File: src/rtl/reg_file_sb.sv
// reg_file_sb: multi-port register file with a per-register busy scoreboard.
//
// R0 is hardwired to zero and can never be busy. A reservation marks its
// destination busy at issue; the write that later delivers the result clears
// the bit again, unless a new reservation to the same register arrives in the
// same cycle, in which case the register stays busy for the newer producer.
//
// Optional feature: define REG_FILE_SB_BYPASS_EN to forward same-cycle write
// data (and a cleared busy flag) to any read port addressing the write target.
// Without it, reads see the pre-write contents until the following cycle.
module reg_file_sb #(
  parameter int NUM_REGS   = 8,
  parameter int DATA_WIDTH = 36,
  parameter int NUM_RD     = 3,
  localparam int AW        = $clog2(NUM_REGS)
) (
  input  logic                           i_clk,
  input  logic                           i_rst,
  input  logic [NUM_RD*AW-1:0]           i_rd_addr,
  output logic [NUM_RD*DATA_WIDTH-1:0]   o_rd_data,
  output logic [NUM_RD-1:0]              o_rd_busy,
  input  logic                           i_wen,
  input  logic [AW-1:0]                  i_waddr,
  input  logic [DATA_WIDTH-1:0]          i_wdata,
  input  logic                           i_rsv_en,
  input  logic [AW-1:0]                  i_rsv_addr,
  output logic                           o_rsv_ack,
  output logic [AW:0]                    o_busy_cnt
);

  logic [DATA_WIDTH-1:0] regs [NUM_REGS];
  logic [NUM_REGS-1:0]   busy;
  logic [NUM_REGS-1:0]   busy_nxt;
  logic [AW:0]           busy_cnt;

  logic wr_hit;     // write that actually lands (non-zero target)
  logic rsv_set;    // accepted reservation that marks a real register
  logic set_new;    // reservation turns a clear bit into a set bit
  logic clr_eff;    // write turns a set bit into a clear bit

  assign wr_hit = i_wen && (i_waddr != '0);

  // A busy register may still be re-reserved when its result is being
  // written back this very cycle: the old producer retires as the new one
  // issues, so the slot is effectively free.
  assign o_rsv_ack = i_rsv_en && !i_rst &&
                     ((i_rsv_addr == '0) || !busy[i_rsv_addr] ||
                      (i_wen && (i_waddr == i_rsv_addr)));

  assign rsv_set = o_rsv_ack && (i_rsv_addr != '0);

  // Count deltas are derived from actual bit transitions so the counter
  // always tracks popcount(busy), including the reserve-and-write-same-reg
  // case where the bit simply stays set.
  assign set_new = rsv_set && !busy[i_rsv_addr];
  assign clr_eff = wr_hit && busy[i_waddr] &&
                   !(rsv_set && (i_rsv_addr == i_waddr));

  // Next busy vector: write-back clears first, then a reservation sets, so a
  // same-cycle reservation of the written register wins.
  always_comb begin
    busy_nxt = busy;
    if (wr_hit) begin
      busy_nxt[i_waddr] = 1'b0;
    end
    if (rsv_set) begin
      busy_nxt[i_rsv_addr] = 1'b1;
    end
  end

  // Scoreboard bits and their running population count.
  always_ff @(posedge i_clk) begin
    if (i_rst) begin
      busy     <= '0;
      busy_cnt <= '0;
    end else begin
      busy     <= busy_nxt;
      busy_cnt <= busy_cnt + {{AW{1'b0}}, set_new} - {{AW{1'b0}}, clr_eff};
    end
  end

  assign o_busy_cnt = busy_cnt;

  // Register storage; R0 is never written so it holds zero after reset.
  always_ff @(posedge i_clk) begin
    if (i_rst) begin
      for (int i = 0; i < NUM_REGS; i++) begin
        regs[i] <= '0;
      end
    end else if (wr_hit) begin
      regs[i_waddr] <= i_wdata;
    end
  end

  // Independent combinational read ports.
  for (genvar k = 0; k < NUM_RD; k++) begin : g_rd
    logic [AW-1:0] ra;
    logic          is_r0;
    assign ra    = i_rd_addr[k*AW +: AW];
    assign is_r0 = (ra == '0);
`ifdef REG_FILE_SB_BYPASS_EN
    logic byp;
    assign byp = wr_hit && (ra == i_waddr);
    assign o_rd_data[k*DATA_WIDTH +: DATA_WIDTH] =
      is_r0 ? '0 : (byp ? i_wdata : regs[ra]);
    assign o_rd_busy[k] = !is_r0 && !byp && busy[ra];
`else
    assign o_rd_data[k*DATA_WIDTH +: DATA_WIDTH] = is_r0 ? '0 : regs[ra];
    assign o_rd_busy[k] = !is_r0 && busy[ra];
`endif
  end

endmodule
File: config.mk
export PLATFORM = asap7
export DESIGN_NAME = reg_file_sb
export DESIGN_NICKNAME = d
export VERILOG_FILES = /design/src/rtl/reg_file_sb.sv
export SDC_FILE = /design/constraint.sdc
export NUM_CORES = 1
export LEC_CHECK = 0
export ABC_AREA = 1
export BUFFER_PORTS_ARGS = -buffer_cell BUFx2_ASAP7_75t_R
export CORE_MARGIN = 0.5
export CORE_UTILIZATION = 60
export CORNER = TC
export DETAILED_ROUTE_END_ITERATION = 8
export PLACE_DENSITY = 0.82
export SLEW_MARGIN = 30
export SYNTH_ARGS = -nofsm -noshare
export SYNTH_HDL_FRONTEND = slang
export SYNTH_SLANG_ARGS = --single-unit
File: constraint.sdc
# times in ps, capacitances in fF
create_clock -name i_clk -period 460 [get_ports i_clk]
set_input_delay 69 -clock i_clk [delete_from_list [all_inputs] [get_ports i_clk]]
set_output_delay 69 -clock i_clk [all_outputs]
set_load 0.5 [all_outputs]
* Yosys cells after proc, flatten, opt, wreduce, memory -nomap -nowiden
Memories as Yosys holds them, arrays and structs flattened.
Index checks and enable logic that the tools add are counted.
** Word-level totals
- Logic and storage cells :: 73
- Memory bits (writable) :: 288
- Input port bits :: 55
- Register bits :: 12
- Output and inout bits :: 116
- Memories kept :: 1
** Memory list
- regs :: words 8, width 36, rd ports 3, clocked after memory_dff 0, wr ports 8, RTL line 31 : logic [DATA_WIDTH-1:0] regs [NUM_REGS];
** Cells by class
- Add/sub/neg operators :: 2
- $lt $le $gt $ge :: 7
- Bitwise gates (word level) :: 3
- Eq/ne operators :: 2
- Mux-type cells :: 27
- Reductions and logical operators :: 29
** Operators with widths (count)
- 36-bit 2-to-1 mux :: 4
- 36-bit OR reduction :: 1
- 3-bit by 4-bit < comparator with 1-bit output (second input constant) :: 5
- 8-bit 2-to-1 mux :: 2
- 1-bit binary-select mux with 3-bit select :: 5
- 1-bit logical AND :: 14
- 1-bit 2-to-1 mux :: 13
- 3-bit logical NOT :: 4
- 8-bit AND :: 1
- 8-bit NOT :: 1
- 8-bit bitwise OR :: 1
- 1-bit demux with 3-bit select :: 2
- 3-bit equality test :: 2
- 3-bit by 1-bit greater-or-equal comparator with 1-bit output (second input constant) :: 2
- 1-bit logical NOT :: 6
- 3-bit nonzero test :: 2
- 4-bit by 1-bit adder with 4-bit output :: 1
- 4-bit by 1-bit subtractor with 4-bit output :: 1
- 3-bit 2-to-1 mux :: 1
- 1-bit logical OR :: 2

* Depth between registers and ports, before layout
Gate-level depths: netlist of the first run.
- Word-level depth :: 11
- Gate-level depth with buffers :: 16
- Depth with buffers taken out :: 15

* Worst setup path before layout of the first run
Ideal clock, no wire load.
- Path kind :: input port to flip-flop
- From :: input port i_waddr[0]
- To :: register busy_cnt[1], in the netlist o_busy_cnt[1]
- Buffers on the path :: 1
- Arrival :: 371.2 ps
- Library setup time :: 17.9 ps
- Required time :: 442.1 ps
- Stages :: 13
- Setup slack :: 70.9 ps
- Cell sequence :: BUFx3 -> XNOR2x2 -> NAND3x2 -> INVx2 -> OAI21x1 -> NOR3x2 -> INVx2 -> NOR2x2 -> NOR2x2 -> NOR2x1 -> INVx2 -> FAx1 -> AND2x2
** Between the ends
- Word-level cells in the longest chain between the ends :: 9
- Elaborated cells on any way between the ends :: 17
- Classes of those cells :: add/sub: 2; eq/ne: 2; mux: 2; reduce/logical: 11
** RTL lines
- start, declared :: RTL line 23 : input logic [AW-1:0] i_waddr,
- branches (longest 8 deep; another with 4-bit by 1-bit adder with 4-bit output)
- 4-bit by 1-bit subtractor with 4-bit output (*) :: RTL line 78 : busy_cnt <= busy_cnt + {{AW{1'b0}}, set_new} - {{AW{1'b0}}, clr_eff};
- end signal, assigned :: RTL line 78
- end, declared :: RTL line 34 : logic [AW:0] busy_cnt;
Every way passes the cells marked *. The select of a mux whose other input is x is not followed.
A chain may end at the register's enable or synchronous reset.

* Worst setup path in the final report of the first run
- From :: input port i_rd_addr[0]
- To :: output port o_rd_data[32]
** Between the ends
- Word-level cells in the longest chain between the ends :: 2
- Elaborated cells on any way between the ends :: 3
- Classes of those cells :: mux: 1; reduce/logical: 1; memory: 1
** RTL lines
- start, declared :: RTL line 19 : input logic [NUM_RD*AW-1:0] i_rd_addr,
- memory 8 x 36 bit / 3-bit logical NOT (equally long branches)
- 36-bit 2-to-1 mux (*) :: RTL line 108 : assign o_rd_data[k*DATA_WIDTH +: DATA_WIDTH] = is_r0 ? '0 : regs[ra];
- end, declared :: RTL line 20 : output logic [NUM_RD*DATA_WIDTH-1:0] o_rd_data,
Every way passes the cells marked *; elsewhere a longest branch is shown, timed or not.

==> summary.md, run 1 <==
| Metric | Value |
|---|---|
| Vias in the first global route | `19.0k` |
| M3 track demand over resource | `40.9%` |
| Number of clock sinks seen by CTS | `263` |
| Crit path launch type | `primary input` |
| Total inserted antenna cells | `0` |
| CP top delay family | `buffers and inverters` |
| Post_cts resized | `0` |
| Result of the run | `complete, no violations` |
| Pwr dens | `6300 mW/mm2` |
| Final Max Slew Viols | `0` |
| Commonest non-fill, non-tap cell in the layout | `OA21x2` |
| Input/output buffers | `170` |
| Number of synthesis warnings | `1` |
| Final count of hold timing violations | `0` |
| Post-synthesis sequential area ratio | `32.4%` |
| Die width | `20.9 um` |
| Synthesized cell area | `237 um2` |
| Number of iterations in the first detailed-routing pass | `4` |
| Master of the slowest instance on the critical path | `BUFx3` |
| Clock H-tree levels | `1` |
| Biggest fanout along the worst timing path | `39` |
| R2R Path Start | `busy[6]` |
| Critical path type | `in2out` |
| Initial standard-cell utilization of the core | `60.6%` |
| Number of standard cells in the final layout excluding fillers | `2247` |
| Number of max-capacitance violations reported | `0` |
| First-pass GRT wire length | `10.7 mm` |
| Synth Register Bits | `263` |
| Detailed-route DRC error count | `0` |
| Start point of the worst hold path | `i_rst` |
| Worst max-slew margin expressed relative to the limit | `32.3%` |
| Worst EP arrival | `346 ps` |
| Maximum number of pins on one net before global-route repair | `106` |
| Post-Synthesis Cells | `1975` |
| Num ports | `171` |
| Fill cell count | `2074` |
| Total number of placement rows | `73` |
| Detailed Place HPWL | `4.15 mm` |
| Min-delay worst type | `in2reg` |
| RR Endpoint | `o_busy_cnt[1]` |
| Number of nets with antenna violations after routing | `0` |
| Critical path capture point | `o_rd_data[32]` |
| Total power | `0.00161 W` |
| Global Route Usage Sum | `19.9%` |
| Number of placed instances with taps included | `2154` |
| Fraction of layout instances using a drive strength above 1 | `35.9%` |
| Share of the clock period used by the worst path after layout | `90.3%` |
| Clock root buffer | `BUFx4` |
| Maximum ir drop on the vdd rail | `2.45 mV` |
| Area inside the core boundary | `391 um2` |
| Worst Setup End Kind | `output port` |
| Leakage power of the design | `232 nW` |
| Total length of routed wires | `7.42 mm` |
| Biggest cell delay along the critical path | `64 ps` |
| Die Y | `20.9 um` |
| Final setup viols | `0` |
| Synthesized net count | `2031` |
| Final min period | `415 ps` |
| Crit path buffers/inverters | `4` |
| Total die area | `435 um2` |
| Highest-utilization routing layer at the global route stage | `M2` |
| Fin Clk Skew | `3.41 ps` |
| Clock Tree Buf Depth | `3` |
| TritonCTS clock tree | `done` |
| Gpl congestion | `0.600` |
| Syn_area_per_cell | `0.120 um2` |
| M2 track demand over resource | `45.2%` |
| M4 track demand over resource in global routing | `5.94%` |
| Clock latency on the worst-skew pair | `107 ps` |
| Setup repair after global routing missed its margin | `false` |
| CP Data Required Time | `391 ps` |
| Synth unique cells | `30` |
| FF-to-FF setup slack | `78 ps` |
| Vias per Instance | `9.72` |
| Clk pin slew, worst setup/hold paths | `17 ps` |
| Number of vias after detailed routing | `21.8k` |
| Remaining Overflow, GRT | `0` |
| Routed wirelength normalized by instance count | `3.30 um` |
| Achievable clock frequency | `2410 MHz` |
| Setup TNS | `0 ps` |
| Start point of the critical path | `i_rd_addr[0]` |
| Number of CTS-inserted buffers | `31` |
| Number of DRC markers in iteration 0 | `483` |
| Transition at the pin with the smallest max-transition slack | `217 ps` |
| Crit. path cell count | `8` |
| Length in cells of the worst reg-to-reg path | `13` |
| Critical path, cell by cell | `BUFx2 -> BUFx3 -> NOR2x1 -> BUFx3 -> AO22x1 -> OA21x2 -> AO21x1 -> BUFx2` |
| Layout overhead on the synthesized area | `7.99%` |
| Final #Nets | `2134` |
| Highest-count cells in the layout ignoring fill and taps | `OA21x2 (367), INVx1 (285), AO21x1 (277)` |
==> how the worst min path moves through the flow <==
stage	slack, ps	endpoint	depth (start not counted)
global route	2	busy[6]	3
finish	6	busy[6]	3
detailed placement	67	regs[5][23]	2
global placement	65	regs[5][23]	2
floorplan	64	regs[5][0]	2
CTS	4	busy[4]	3
==> cell usage after synthesis, drive strengths merged <==
cell type | number | area share [%]
AO221 | 32 | 2.0
OAI21 | 88 | 4.3
NAND3 | 5 | 0.39
AO32 | 184 | 9.1
NAND2 | 17 | 0.68
AO21 | 278 | 10
NOR2 | 24 | 1.0
AND3 | 10 | 0.37
XNOR2 | 2 | 0.14
OA22 | 32 | 2.0
BUF | 197 | 6.2
INV | 295 | 5.5
AO22 | 151 | 8.4
XOR2 | 3 | 0.20
AOI21 | 15 | 0.74
OA21 | 367 | 16
OR3 | 1 | 0.037
AND2 | 8 | 0.30
NOR3 | 2 | 0.19
DFFHQN | 263 | 32
FA | 1 | 0.086
==> metal layers <==
metal  wire (um)  vias to the layer above
M7             0                        -
M2          2040                    11300
M3          3510                     2696
M1             -                     7436
M4          1530                      380
M6            13                        0
M5           321                        8
==> worst reg2reg max path: stages (launching register included) <==
cell and delay (ps):
DFFHQNx1 69, INVx1 35, NAND2x1 13, AO21x1 22
AO21x1 22, AOI21x1 21, INVx1 21, AOI21x1 27
NOR2x2 20, NOR2x2 14, NOR2x1 20, INVx2 16
FAx1 47, AND2x2 24
==> per-stage QoR <==
step | setup slack (ps) | hold slack (ps) | utilization [%] | cell area (um2)
floorplan | 70.9 | 64.0 | - | 237
global placement | 34.5 | 65.2 | 62.7 | 245
detailed placement | 23.8 | 66.5 | 62.7 | 245
CTS | 50.5 | 4.48 | 65.5 | 256
global route | 36.0 | 2.44 | 65.5 | 256
finish | 44.6 | 6.13 | 65.5 | 256
==> cells by family after synthesis <==
family	synth area share [%]
AND/OR/NAND/NOR	2.97
adder cells (fa/ha/maj)	0.0862
XOR/XNOR	0.339
AO/OA/AOI/OAI	52.5
buffers and inverters	11.7
flip-flops	32.4
==> cell type report <==
| class | count | area (um2) | share of cell area [%] |
|---|---|---|---|
| Timing Repair Buffer | 267 | 21.0 | 8.23 |
| Tap cell | 146 | 4.26 | 1.67 |
| Sequential cell | 263 | 76.7 | 30.0 |
| Multi-Input combinational cell | 1220 | 132 | 51.8 |
| Inverter | 295 | 13.1 | 5.11 |
| Clock buffer | 56 | 8.16 | 3.19 |
==> sequential cells by signal, indices dropped and copies added (netlist names) <==
name,flops
busy,7
o_busy_cnt,4
regs,252
==> where the power goes <==
group          switching, W  total [W]  internal (W)
logic              0.000183   0.000324      0.000141
clock network      0.000249   0.000575      0.000325
registers         0.0000103   0.000713      0.000702
total              0.000442    0.00161       0.00117
==> repair_timing <==
item,4_1_cts,5_1_grt
setup buffers,0,0
endpoints found under the setup margin,0,0
endpoints found under the hold margin,253,0
hold buffers,37,0
(Power assumes the default switching activity.)
==> run 2, diff against run 1 <==
- CELL_PAD_IN_SITES_DETAIL_PLACEMENT: default -> 1
- CELL_PAD_IN_SITES_GLOBAL_PLACEMENT: default -> 1
- CORE_UTILIZATION: 60 -> 47
- PLACE_DENSITY: 0.82 -> default
- PLACE_DENSITY_LB_ADDON: default -> 0.15
==> summary.md, run 2 (synthesis gave the netlist of run 1 again) <==
| Metric | Value |
|---|---|
| Result of the run | `complete, no violations (unchanged)` |
| Fraction of layout instances using a drive strength above 1 | `33.9% (was 35.9%)` |
| Initial standard-cell utilization of the core | `47.8% (was 60.6%)` |
| Highest-count cells in the layout ignoring fill and taps | `OA21x2 (367), INVx1 (284), AO21x1 (277) (was OA21x2 (367), INVx1 (285), AO21x1 (277))` |
| Clock Tree Buf Depth | `3 (unchanged)` |
| Total length of routed wires | `8.48 mm (was 7.42 mm)` |
| Final setup viols | `0 (unchanged)` |
| Transition at the pin with the smallest max-transition slack | `183 ps (was 217 ps)` |
| Clk pin slew, worst setup/hold paths | `19 ps (was 17 ps)` |
| Vias per Instance | `9.92 (was 9.72)` |
| Biggest register | `regs (unchanged)` |
| Number of CTS-inserted buffers | `17 (was 31)` |
| Fin Clk Skew | `6.36 ps (was 3.41 ps)` |
| Sum of M4 wire segment lengths after detailed routing | `1.23 mm (was 1.53 mm)` |
| Worst EP arrival | `373 ps (was 346 ps)` |
| Vias in the first global route | `19.3k (was 19.0k)` |
| Number of nets with antenna violations after routing | `0 (unchanged)` |
| Fill cell count | `3465 (was 2074)` |
| Area inside the core boundary | `495 um2 (was 391 um2)` |
| Clock latency on the worst-skew pair | `90 ps (was 107 ps)` |
| Pwr dens | `6250 mW/mm2 (was 6300 mW/mm2)` |
| Footprint of the multi-input gates | `132 um2 (unchanged)` |
| Total die area | `550 um2 (was 435 um2)` |
| Remaining Overflow, GRT | `0 (unchanged)` |
| Number of DRC markers in iteration 0 | `521 (was 483)` |
| Achievable clock frequency | `2260 MHz (was 2410 MHz)` |
| Routed wirelength normalized by instance count | `3.86 um (was 3.30 um)` |
| Number of buffers inserted by hold repair at cts | `0 (was 37)` |
| Final #Nets | `2082 (was 2134)` |
| M3 layer wire length in the routed design | `4.09 mm (was 3.51 mm)` |
| Worst max-slew margin expressed relative to the limit | `43.0% (was 32.3%)` |
| Share of the clock period used by the worst path after layout | `96.0% (was 90.3%)` |
| Clock H-tree levels | `1 (unchanged)` |
| Number of vias after detailed routing | `21.8k (about the same)` |
| Detailed-route DRC error count | `0 (unchanged)` |
| Layout overhead on the synthesized area | `6.81% (was 7.99%)` |
| Biggest fanout along the worst timing path | `50 (was 39)` |
| Total power | `0.00158 W (was 0.00161 W)` |
| Number of clock sinks seen by CTS | `263 (unchanged)` |
| Worst-case hold slack | `7.98 ps (was 6.13 ps)` |
| Gpl congestion | `0.577 (was 0.600)` |
| Leakage power of the design | `231 nW (was 232 nW)` |
| Final Max Slew Viols | `0 (unchanged)` |
| Final min period | `442 ps (was 415 ps)` |
| Total setup buffers inserted after CTS | `0 (unchanged)` |
| Number of iterations in the first detailed-routing pass | `4 (unchanged)` |
| First-pass GRT wire length | `12.0 mm (was 10.7 mm)` |
| Num ports | `171 (unchanged)` |
| Total inserted antenna cells | `0 (unchanged)` |
| Global Route Usage Sum | `17.9% (was 19.9%)` |
| Input/output buffers | `170 (unchanged)` |
| Worst Setup End Kind | `output port (unchanged)` |
| Clock root buffer | `BUFx8 (was BUFx4)` |
| CP Data Required Time | `391 ps (about the same)` |
| Setup TNS | `0 ps (unchanged)` |
| Total number of placement rows | `82 (was 73)` |
| Maximum ir drop on the vdd rail | `3.35 mV (was 2.45 mV)` |
| Register area | `76.7 um2 (unchanged)` |
| Maximum number of pins on one net before global-route repair | `140 (was 106)` |
| Detailed Place HPWL | `4.63 mm (was 4.15 mm)` |
| Number of max-capacitance violations reported | `0 (unchanged)` |
| Wire length on M2 | `2.94 mm (was 2.04 mm)` |
| Die Y | `23.4 um (was 20.9 um)` |
| Post_cts resized | `0 (unchanged)` |
| Flip-flop count of the largest register, all copies and words added | `252 (unchanged)` |
| Commonest non-fill, non-tap cell in the layout | `OA21x2 (unchanged)` |
| Die width | `23.4 um (was 20.9 um)` |
| Crit path launch type | `primary input (unchanged)` |
| Final count of hold timing violations | `0 (unchanged)` |
| TritonCTS clock tree | `done (unchanged)` |
| Setup repair after global routing missed its margin | `false (unchanged)` |
| Min-delay worst type | `in2reg (unchanged)` |
| Critical path type | `in2out (unchanged)` |
run 2: cell count changes in the layout (fill, tap and decap cells not counted), moves of 6 or more:
cell	before	now
BUFx16f	0	14
BUFx6f	10	17
BUFx2	218	173
BUFx8	28	3
BUFx4f	8	2
BUFx3	49	39
run 2: routing by layer:
| metal | up-vias | global-route usage [%] | part of all wire (%) |
|---|---|---|---|
| M2 | 12200 | 42.4 | 35 |
| M4 | 215 | 3.97 | 14 |
| M5 | 4 | 3.00 | 2.5 |
| M6 | 2 | 0 | 0.024 |
| M3 | 2068 | 37.3 | 48 |
| M7 | - | 0.0607 | 0.024 |
| M1 | 7318 | - | - |
run 2: metrics by stage:
step / std cells / worst slack [ps] / utilization (%) / cell area (um2)
floorplan: 1975 / 70.9 / - / 237
global placement: 2167 / 31.7 / 49.5 / 245
detailed placement: 2167 / 22.8 / 49.5 / 245
CTS: 2195 / 34.9 / 50.9 / 252
global route: 2199 / 20.8 / 51.1 / 253
finish: 2199 / 18.4 / 51.1 / 253
run 2: worst max-delay path, stage by stage:
cell    delay (ps)
BUFx2           40
NOR2x1          37
BUFx3           74
AO22x1          52
OA21x2          25
AO21x1          30
BUFx2           24
run 2: worst paths after layout:
kind / startpoint / slack, ps / depth (start not counted) / endpoint
hold reg to reg: regs[5][24] / 67 / 2 / regs[5][24]
setup reg to reg: busy[6] / 75 / 13 / o_busy_cnt[1]
hold / removal: i_wdata[29] / 8 / 2 / regs[7][29]
setup / recovery: i_rd_addr[4] / 18 / 7 / o_rd_data[51]
run 2: final cells by class:
type                            count  area share [%]
Clock buffer                       26            2.48
Timing Repair Buffer              229            7.66
Sequential cell                   263            30.3
Multi-Input combinational cell   1220            52.4
Tap cell                          164            1.89
Clock inverter                      2          0.0865
Inverter                          295            5.18
run 2: power by group:
| part | switching, W | internal (W) | total (W) | leakage [nW] |
|---|---|---|---|---|
| Clock | 0.000256 | 0.000284 | 0.000540 | 9.87 |
| Combinational | 0.000189 | 0.000139 | 0.000329 | 164 |
| Sequential | 0.0000104 | 0.000702 | 0.000713 | 57.8 |
| Total | 0.000455 | 0.00113 | 0.00158 | 231 |
